==> src/rtl/alu_sched.sv <==
// Shares one combinational ALU between two valid/ready requesters. Round-robin
// tie-break, opcode-dependent operand hold time, single registered response.
module alu_sched #(
  parameter int WIDTH     = 16,
  parameter int OPW       = 5,
  parameter int INT_LAT   = 1,
  parameter int FLOAT_LAT = 2
) (
  input  logic             clk,
  input  logic             reset,
  input  logic             req0_valid,
  output logic             req0_ready,
  input  logic [OPW-1:0]   req0_op,
  input  logic [WIDTH-1:0] req0_a,
  input  logic [WIDTH-1:0] req0_b,
  input  logic             req1_valid,
  output logic             req1_ready,
  input  logic [OPW-1:0]   req1_op,
  input  logic [WIDTH-1:0] req1_a,
  input  logic [WIDTH-1:0] req1_b,
  output logic [OPW-1:0]   alu_op,
  output logic [WIDTH-1:0] alu_in1,
  output logic [WIDTH-1:0] alu_in2,
  input  logic [WIDTH-1:0] alu_result,
  output logic             rsp_valid,
  output logic             rsp_id,
  output logic [WIDTH-1:0] rsp_data,
  input  logic             rsp_ready,
  output logic             busy
);

  localparam int MAXL = (INT_LAT > FLOAT_LAT) ? INT_LAT : FLOAT_LAT;
  localparam int CW   = (MAXL > 1) ? $clog2(MAXL) : 1;

  typedef enum logic [1:0] {IDLE, RUN, RESP} state_e;

  state_e           state_q, state_d;
  logic [CW-1:0]    cnt_q, cnt_d;
  logic             last_q, last_d;
  logic [OPW-1:0]   op_q, op_d;
  logic [WIDTH-1:0] in1_q, in1_d, in2_q, in2_d;
  logic             rvld_q, rvld_d, rid_q, rid_d;
  logic [WIDTH-1:0] rdata_q, rdata_d;

  logic             gnt0, gnt1;
  logic [OPW-1:0]   sel_op;
  logic [WIDTH-1:0] sel_a, sel_b;

  // Float class: invf, addf, mulf, f2i, i2f, only when the top opcode bit is clear.
  function automatic logic is_float(input logic [OPW-1:0] op);
    return !op[4] && (op[3:0] inside {4'd1, 4'd2, 4'd3, 4'd10, 4'd11});
  endfunction

  // On a tie the requester that did not win last time goes first.
  assign gnt0 = req0_valid && (!req1_valid || last_q);
  assign gnt1 = req1_valid && (!req0_valid || !last_q);

  assign req0_ready = (state_q == IDLE) && gnt0;
  assign req1_ready = (state_q == IDLE) && gnt1;

  assign sel_op = gnt1 ? req1_op : req0_op;
  assign sel_a  = gnt1 ? req1_a  : req0_a;
  assign sel_b  = gnt1 ? req1_b  : req0_b;

  always_comb begin
    state_d = state_q;
    cnt_d   = cnt_q;
    last_d  = last_q;
    op_d    = op_q;
    in1_d   = in1_q;
    in2_d   = in2_q;
    rvld_d  = rvld_q;
    rid_d   = rid_q;
    rdata_d = rdata_q;
    case (state_q)
      IDLE: begin
        if (gnt0 || gnt1) begin
          op_d    = sel_op;
          in1_d   = sel_a;
          in2_d   = sel_b;
          rid_d   = gnt1;
          last_d  = gnt1;
          cnt_d   = is_float(sel_op) ? CW'(FLOAT_LAT - 1) : CW'(INT_LAT - 1);
          state_d = RUN;
        end
      end
      RUN: begin
        if (cnt_q != '0) begin
          cnt_d = cnt_q - CW'(1);
        end else begin
          rdata_d = alu_result;
          rvld_d  = 1'b1;
          state_d = RESP;
        end
      end
      RESP: begin
        if (rsp_ready) begin
          rvld_d  = 1'b0;
          state_d = IDLE;
        end
      end
      default: state_d = IDLE;
    endcase
  end

  always_ff @(posedge clk or posedge reset) begin
    if (reset) begin
      state_q <= IDLE;
      cnt_q   <= '0;
      last_q  <= 1'b1;
      op_q    <= '0;
      in1_q   <= '0;
      in2_q   <= '0;
      rvld_q  <= 1'b0;
      rid_q   <= 1'b0;
      rdata_q <= '0;
    end else begin
      state_q <= state_d;
      cnt_q   <= cnt_d;
      last_q  <= last_d;
      op_q    <= op_d;
      in1_q   <= in1_d;
      in2_q   <= in2_d;
      rvld_q  <= rvld_d;
      rid_q   <= rid_d;
      rdata_q <= rdata_d;
    end
  end

  assign alu_op    = op_q;
  assign alu_in1   = in1_q;
  assign alu_in2   = in2_q;
  assign rsp_valid = rvld_q;
  assign rsp_id    = rid_q;
  assign rsp_data  = rdata_q;
  assign busy      = (state_q != IDLE);

endmodule
==> config.mk <==
export PLATFORM = asap7
export DESIGN_NAME = alu_sched
export DESIGN_NICKNAME = d
export VERILOG_FILES = /design/src/rtl/alu_sched.sv
export SDC_FILE = /design/constraint.sdc
export NUM_CORES = 1
export LEC_CHECK = 0
export ABC_AREA = 1
export BUFFER_PORTS_ARGS = -buffer_cell BUFx2_ASAP7_75t_R
export CAP_MARGIN = 10
export CORE_MARGIN = 0.5
export CORE_UTILIZATION = 30
export CORNER = TC
export CTS_BUF_LIST = BUFx8_ASAP7_75t_R
export DETAILED_ROUTE_END_ITERATION = 8
export GPL_TIMING_DRIVEN = 0
export PLACE_DENSITY = 0.6
export SYNTH_ARGS = -nofsm -noshare
export SYNTH_HDL_FRONTEND = slang
export SYNTH_SLANG_ARGS = --single-unit
==> constraint.sdc <==
# times in ps, capacitances in fF
create_clock -name clk -period 310 [get_ports clk]
set_clock_uncertainty 20 [all_clocks]
set_input_delay 62 -clock clk [delete_from_list [all_inputs] [get_ports clk]]
set_output_delay 62 -clock clk [all_outputs]
set_load 5 [all_outputs]
Yosys cells after proc, flatten, opt, wreduce, memory -nomap -nowiden
Index checks and enable logic that the tools add are counted.

$add $sub $neg: 1. Mux-type cells: 14. Bitwise operators: 1. Equality and inequality tests: 10. Reductions and logical operators: 22.

Operators with widths (number): two-way mux 16 bit (2); == test 4 x 2 -> 1 bit (second input constant) (2); == test 4 bit (second input constant) (2); two-way mux 2 bit (3); case mux 2 bit (3 select lines) (1); AND reduction 2 bit (3); AND reduction 3 bit (2); nonzero test 2 bit (3); logical AND 1 bit (5); two-way mux 1 bit (5); two-way mux 5 bit (1); nonzero test 5 bit (1); == test 4 x 1 -> 1 bit (second input constant) (1); zero test 1 bit (4); inequality test 2 bit (second input constant) (2); case mux 1 bit (2 select lines) (2); logical OR 1 bit (3); == test 2 x 1 -> 1 bit (second input constant) (1); == test 2 bit (second input constant) (1); zero test 2 bit (1); inequality test 2 x 1 -> 1 bit (second input constant) (1); inverter 1 bit (1); subtractor 1 bit (second input constant) (1).

Output and inout port bits: 58. Register bits after elaboration: 59.

Longest topological paths before layout
Gate-level depths: netlist (run 1).

Depth after elaboration: 10. Depth in mapped cells: 7. Mapped depth without buffers: 6.

Least setup slack after synthesis (run 1)
Ideal clock, no wire load.

Path type: reg-to-reg. Start: register state_q[0]. End: register in1_q[0] (netlist: alu_in1[0]). Arrival: 227.1 ps. Data required time: 271.0 ps. Setup slack: 43.9 ps. Clock period less this slack: 266.1 ps. Cell stages (with the launch flop): 7. Path through: DFFASRHQNx1 -> NAND2x2 -> NOR2x2 -> INVx2 -> BUFx3 -> BUFx4f -> AO22x2.

Cells in the longest elaborated chain, start to end: 2.

Ends and longest elaborated chain: from (decl) (line 37) `state_e state_q, state_d;`; from (signal assigned) (line 118) `state_q <= state_d;`; zero test 2 bit (line 75) `case (state_q)`; AND reduction 2 bit (no line); to (signal assigned) (line 122) `in1_q <= in1_d;`; to (decl) (line 41) `logic [WIDTH-1:0] in1_q, in1_d, in2_q, in2_d;`.

No other way between the ends. A chain may end at the register's enable or synchronous reset.

Worst setup path after layout (run 1)
Start: register state_q[1]. End: output req1_ready.

Cells in the longest elaborated chain, start to end: 2.

Ends and longest elaborated chain: zero test 2 bit (line 59) `assign req1_ready = (state_q == IDLE) && gnt1;`; logical AND 1 bit (line 59); to (decl) (line 17) `output logic req1_ready,`.

No other way between the ends.

==> results of run 1 <==
==> cells in the final DEF (no fill, tap or decap), types with 3 or more instances in the layout <==
cell type	instances
BUFx2	164
INVx1	67
DFFASRHQNx1	59
TIEHIx1	59
OA21x2	32
OR2x2	32
AO22x2	29
AO21x1	23
AND3x1	18
NAND2x1	15
BUFx3	10
BUFx8	10
NOR2x1	7
AOI21x1	5
OAI21x1	4
BUFx6f	3
AO22x1	3
INVx3	3
INVx4	3
==> final cells by class <==
class | instances | share of cell area
sequential | 59 | 0.345
multi-input combinational | 172 | 0.275
timing repair buffer | 162 | 0.191
inverter | 69 | 0.0470
tap | 90 | 0.0405
tie | 59 | 0.0398
clock buffer | 10 | 0.0270
buffer | 19 | 0.0268
clock inverter | 6 | 0.00743
==> power by group through the flow <==
stage	clock (W)	sequential, W	combinational, W
after CTS	0.000215	0.000429	0.000834
after global placement	0	0.000434	0.000821
after detailed placement	0	0.000434	0.000826
final	0.000212	0.000428	0.000838
after global routing	0.000224	0.000434	0.000875
after floorplan	0	0.000430	0.000630
==> flip-flops by register name, indices dropped and copies added (netlist names) <==
register   count
rsp_data      16
last_q         1
alu_in1       16
cnt_q          1
alu_in2       16
rsp_id         1
state_q        2
alu_op         5
rsp_valid      1
==> worst min-delay path by stage <==
stage / endpoint / slack [ps] / depth (start not counted)
floorplan: rsp_valid$_DFFE_PP0P_ / 35 / 1
CTS: alu_in2[7]$_DFFE_PP0P_ / 10 / 3
detailed placement: rsp_valid$_DFFE_PP0P_ / 37 / 1
global placement: rsp_valid$_DFFE_PP0P_ / 37 / 1
global route: alu_in2[2]$_DFFE_PP0P_ / 10 / 3
finish: alu_in2[7]$_DFFE_PP0P_ / 12 / 3
==> per-stage QoR <==
stage / hold slack, ps / power [W] / std cells / setup TNS (ps) / area, um2
final: 11.7 / 0.00148 / 646 / 0 / 64.8
after detailed placement: 37.5 / 0.00126 / 622 / 0 / 61.8
after CTS: 10.2 / 0.00148 / 640 / 0 / 64.3
after floorplan: 35.1 / 0.00106 / 378 / 0 / 47.5
after global routing: 9.54 / 0.00153 / 646 / 0 / 64.8
after global placement: 37.2 / 0.00125 / 620 / -86.4 / 61.2
==> layer usage <==
metal	share of wire	vias to the layer above	routed length [um]	track usage
M1	-	1426	-	-
M2	0.41	1947	437	0.169
M3	0.45	247	480	0.142
M4	0.081	92	86	0.0300
M5	0.057	0	61	0.0369
M6	0	0	0	0
M7	0	-	0	0
==> worst max-delay path, cell delays in order, from the launching register on <==
cell         delay [ps]
DFFASRHQNx1          75
NAND2x2              32
NOR2x1               23
BUFx2                32
==> cell families (layout without fill, tap and decap cells) <==
family,Yosys count,in the layout,share of synthesized area
AO/OA/AOI/OAI,97,97,0.248
buffers and inverters,88,266,0.105
flip-flops,59,59,0.498
other,1,59,0.000974
AND/OR/NAND/NOR,75,75,0.149
==> repair_timing <==
| action | 4_1_cts | 5_1_grt |
|---|---|---|
| hold endpoints to repair | 6 | 0 |
| hold buffers | 1 | 0 |
| gates resized for setup | 2 | 0 |
| pin swaps | 1 | 2 |
| setup endpoints to repair | 1 | 2 |
| setup buffers | 1 | 6 |
==> results.txt, run 1 <==
Clock Power Share -> 0.143
Final worst setup slack -> 11.3 ps
1st-pass router iterations -> 3
Synth top area cells -> DFFASRHQNx1 50%, AO22x2 9.4%, OA21x2 7.3%
Clock transition at path regs -> 15 ps
DIE WIDTH -> 13.2 um
Cells after synthesis -> 320
Layout area overhead -> 44.2%
TritonCTS clock tree -> done
Htree depth -> 3
Number of synthesized register bits -> 59
Multi-input gate area -> 17.8 um2
Synth warn -> 1
Cell taking the most area after synthesis -> DFFASRHQNx1
Vias in the first global route -> 3725
Routed len/inst -> 1.65 um
Antenna-violating nets left -> 0
Worst EP arrival -> 217 ps
Maximum vdd ir drop -> 3.83 mV
P per Cell Area -> 22800 nW/um2
Clock insertion delay at the later pin of the skew report -> 52 ps
DP Wirelength -> 815 um
R2R depth -> 6
Tmin final -> 299 ps
Setup slack after placement -> 15.6 ps
Sw Ratio -> 0.413
CP endpoint kind -> output pin
Crit path to -> req1_ready
TritonCTS buffer count -> 9
Combinational power share -> 0.567
Setup violators final -> 0
Reg power frac -> 0.290
RR Startpoint -> last_q$_DFFE_PP1P_
Count of pins over their slew limit -> 0
Async SR Flop Fraction -> 1.00
Largest net degree at the start of global routing -> 31
WS Path Type -> reg -> out
Syn avg cell area -> 0.140 um2
PortBufs -> 152
Final Hold Viols -> 0
Initial DRC Count -> 52
Worst slew pin tran -> 92.8 ps
Critical-path maximum fanout -> 4
Nets -> 646
First-pass GRT wire length -> 1.70 mm
Die Ht -> 13.2 um
Top cells by count, synth -> 68 x INVx1, 59 x DFFASRHQNx1, 32 x OA21x2, 32 x OR2x2, 29 x AO22x2
Antenna diode count -> 0
Fin util -> 0.439
Int Pwr -> 0.000867 W
RSZ-0062 raised after global routing -> no
Startpoint types -> register
Clk sinks -> 59
Pleak -> 44.2 nW
FP Rows -> 45
Remaining routing DRC violations -> 0
Netlist cell types -> 22
Gr usage total -> 0.0764
Total die area -> 175 um2
Hold/Removal Path Class -> in -> async
Tcrit/Tclk final -> 0.963
Post-Syn Area -> 44.9 um2
Synth top area share -> 0.498
DR vias -> 3712
Sw Pwr -> 0.000611 W
Area taken by flip-flops and latches -> 22.4 um2
Max capacitance violation total -> 0
Clk buf depth -> 2
Global route total overflow -> 0
FILL cells -> 803
Ports -> 153
DRT Wirelength -> 1.07 mm
Setup crit start -> state_q[1]$_DFFE_PP0P_
Share of cells above drive strength 1 -> 0.529
Synth Flop Type -> DFFASRHQNx1
Status -> finished, final reports clean
RD Place Congestion -> 0.586
Reg2reg setup slack -> 27 ps
Sequential area share after synthesis -> 0.498
Crit path required time -> 228 ps
Most common cell in the netlist -> INVx1
Root Buffer -> BUFx8
Placeable Area -> 148 um2
Starting Density -> 0.304
Max Freq -> 3.35 GHz
Slew headroom -> 0.710
Vias per cell -> 5.75
Reg-to-Reg End -> alu_in1[15]$_DFFE_PP0P_
No activity file was read; power rests on OpenSTA's default activity.
==> inputs of run 2 (changes only) <==
--- a/config.mk
+++ b/config.mk
@@ -15,5 +15,5 @@
 export DETAILED_ROUTE_END_ITERATION = 8
 export GPL_TIMING_DRIVEN = 0
-export PLACE_DENSITY = 0.6
+export PLACE_DENSITY = 0.58
 export SYNTH_ARGS = -nofsm -noshare
 export SYNTH_HDL_FRONTEND = slang
==> constraint.sdc (replaced) <==
# times in ps, capacitances in fF
create_clock -name clk -period 342 [get_ports clk]
set_clock_uncertainty 20 [all_clocks]
set_input_delay 85.5 -clock clk [delete_from_list [all_inputs] [get_ports clk]]
set_output_delay 85.5 -clock clk [all_outputs]
set_load 5 [all_outputs]
==> run 2 against run 1 <==
Hold slack improved by 18 ps. Total power decreased by 9.2%. Die area unchanged. Critical path type unchanged. Largest cell class unchanged. Highest routed layer unchanged.
==> results.txt, run 2 (synthesis gave the netlist of run 1 again) <==
Multi-input gate area -> 17.8 um2
Sw Pwr -> 0.000545 W
Layout area overhead -> 43.3%
Root Buffer -> BUFx8
Max Freq -> 3.02 GHz
RD Place Congestion -> 0.590
Slew headroom -> 0.702
CP endpoint kind -> output pin
Initial DRC Count -> 43
Worst slew pin tran -> 95.3 ps
TritonCTS clock tree -> done
Placeable Area -> 148 um2
Status -> finished, final reports clean
Clock transition at path regs -> 14 ps
Antenna diode count -> 0
Setup crit start -> state_q[0]$_DFFE_PP0P_
Final Power -> 0.00134 W
1st-pass router iterations -> 2
DP Wirelength -> 822 um
RSZ-0062 raised after global routing -> no
Largest net degree at the start of global routing -> 26
Max capacitance violation total -> 0
Die Ht -> 13.2 um
Total die area -> 175 um2
Ports -> 153
Startpoint types -> register
TritonCTS buffer count -> 9
Remaining routing DRC violations -> 0
First-pass GRT wire length -> 1.65 mm
Most frequent cells in the layout -> 163 x BUFx2, 67 x INVx1, 59 x DFFASRHQNx1, 59 x TIEHIx1
Crit path required time -> 237 ps
PortBufs -> 152
FILL cells -> 803
Gr usage total -> 0.0754
Hold/Removal Path Class -> in -> async
Reg power frac -> 0.289
Int Pwr -> 0.000797 W
Clock insertion delay at the later pin of the skew report -> 52 ps
Commonest non-fill, non-tap cell in the layout -> BUFx2
Antenna-violating nets left -> 0
CTS hold repair buffers -> 0
Routed len/inst -> 1.64 um
Clock Power Share -> 0.150
Pleak -> 43.7 nW
Htree depth -> 3
Area taken by flip-flops and latches -> 22.4 um2
Post-Layout Inst Area -> 64.4 um2
FP Rows -> 45
Placed cell areas -> 61.8 um2
Combinational power share -> 0.561
RR Startpoint -> last_q$_DFFE_PP1P_
Tcrit/Tclk final -> 0.968
Setup violators final -> 0
Maximum vdd ir drop -> 3.32 mV
Vias in the first global route -> 3656
Fin Hold WS -> 29.9 ps
Vias per cell -> 5.72
Count of pins over their slew limit -> 0
Worst EP arrival -> 226 ps
DR vias -> 3660
Nets -> 640
DRT Wirelength -> 1.05 mm
Tmin final -> 331 ps
WS Path Type -> reg -> out
Critical-path maximum fanout -> 5
Fin util -> 0.436
Share of cells above drive strength 1 -> 0.524
P per Cell Area -> 20900 nW/um2
Clk buf depth -> 2
DIE WIDTH -> 13.2 um
Starting Density -> 0.304
Sw Ratio -> 0.406
Clk sinks -> 59
Global route total overflow -> 0
Final Hold Viols -> 0
-- run 2: cell types whose count changed in the layout (fill, tap and decap cells not counted) --
| cell | before | now |
|---|---|---|
| BUFx2 | 164 | 163 |
| BUFx3 | 10 | 5 |
| BUFx12f | 0 | 1 |
| BUFx8 | 10 | 12 |
| INVx4 | 3 | 0 |
| INVx2 | 2 | 3 |
| BUFx16f | 2 | 1 |
-- run 2: final cells by class --
class                   instances  area share
multi-input cells             172       0.277
clock buffers                  12      0.0326
plain buffers                  19      0.0270
well taps                      90      0.0408
inverters                      69      0.0473
repair buffers                156       0.184
tie cells                      59      0.0401
flip-flops and latches         59       0.347
clock inverters                 4     0.00430
-- run 2: final timing paths --
kind / to / slack, ps / cells past startpoint
setup / recovery: req1_ready / 11 / 3
hold / removal: rsp_data[4]$_DFFE_PP0P_ / 30 / 2
setup reg to reg: alu_in1[3]$_DFFE_PP0P_ / 54 / 7
hold reg to reg: rsp_valid$_DFFE_PP0P_ / 37 / 1
max in group asynchronous: alu_in2[6]$_DFFE_PP0P_ / 196 / 3
min in group clk: rsp_valid$_DFFE_PP0P_ / 37 / 1
-- run 2: power by group through the flow --
stage / Combinational, W / Clock (W) / Sequential [W]
after CTS: 0.000756 / 0.000205 / 0.000389
after global routing: 0.000785 / 0.000214 / 0.000394
after detailed placement: 0.000751 / 0 / 0.000393
after global placement: 0.000745 / 0 / 0.000394
after floorplan: 0.000571 / 0 / 0.000390
final: 0.000753 / 0.000201 / 0.000389
-- run 2: per-layer routing --
layer	share of wire	wire (um)	GRT usage	vias to the layer above
M3	0.44	462	0.137	239
M1	-	-	-	1414
M7	0	0	0	-
M5	0.064	67	0.0402	0
M2	0.41	427	0.165	1912
M6	0	0	0	0
M4	0.087	91	0.0316	95
-- run 2: repair_timing --
action / 4_1_cts / 5_1_grt
setup endpoints to repair: 1 / 1
setup buffers: 1 / 1
resized for setup: 1 / 1
pin swaps: 0 / 1
-- run 2: worst max-delay path, cell delays in order, from the launching register on --
cell and delay, ps:
DFFASRHQNx1 80, NAND2x2 34, NOR2x1 25, BUFx2 33
-- run 2: through the flow --
step	std cells	setup slack (ps)	setup TNS [ps]
after global routing	640	1.24	0
after floorplan	378	10.3	0
after detailed placement	622	4.13	0
final	640	11.0	0
after global placement	620	-75.9	-75.9
after CTS	639	5.02	0
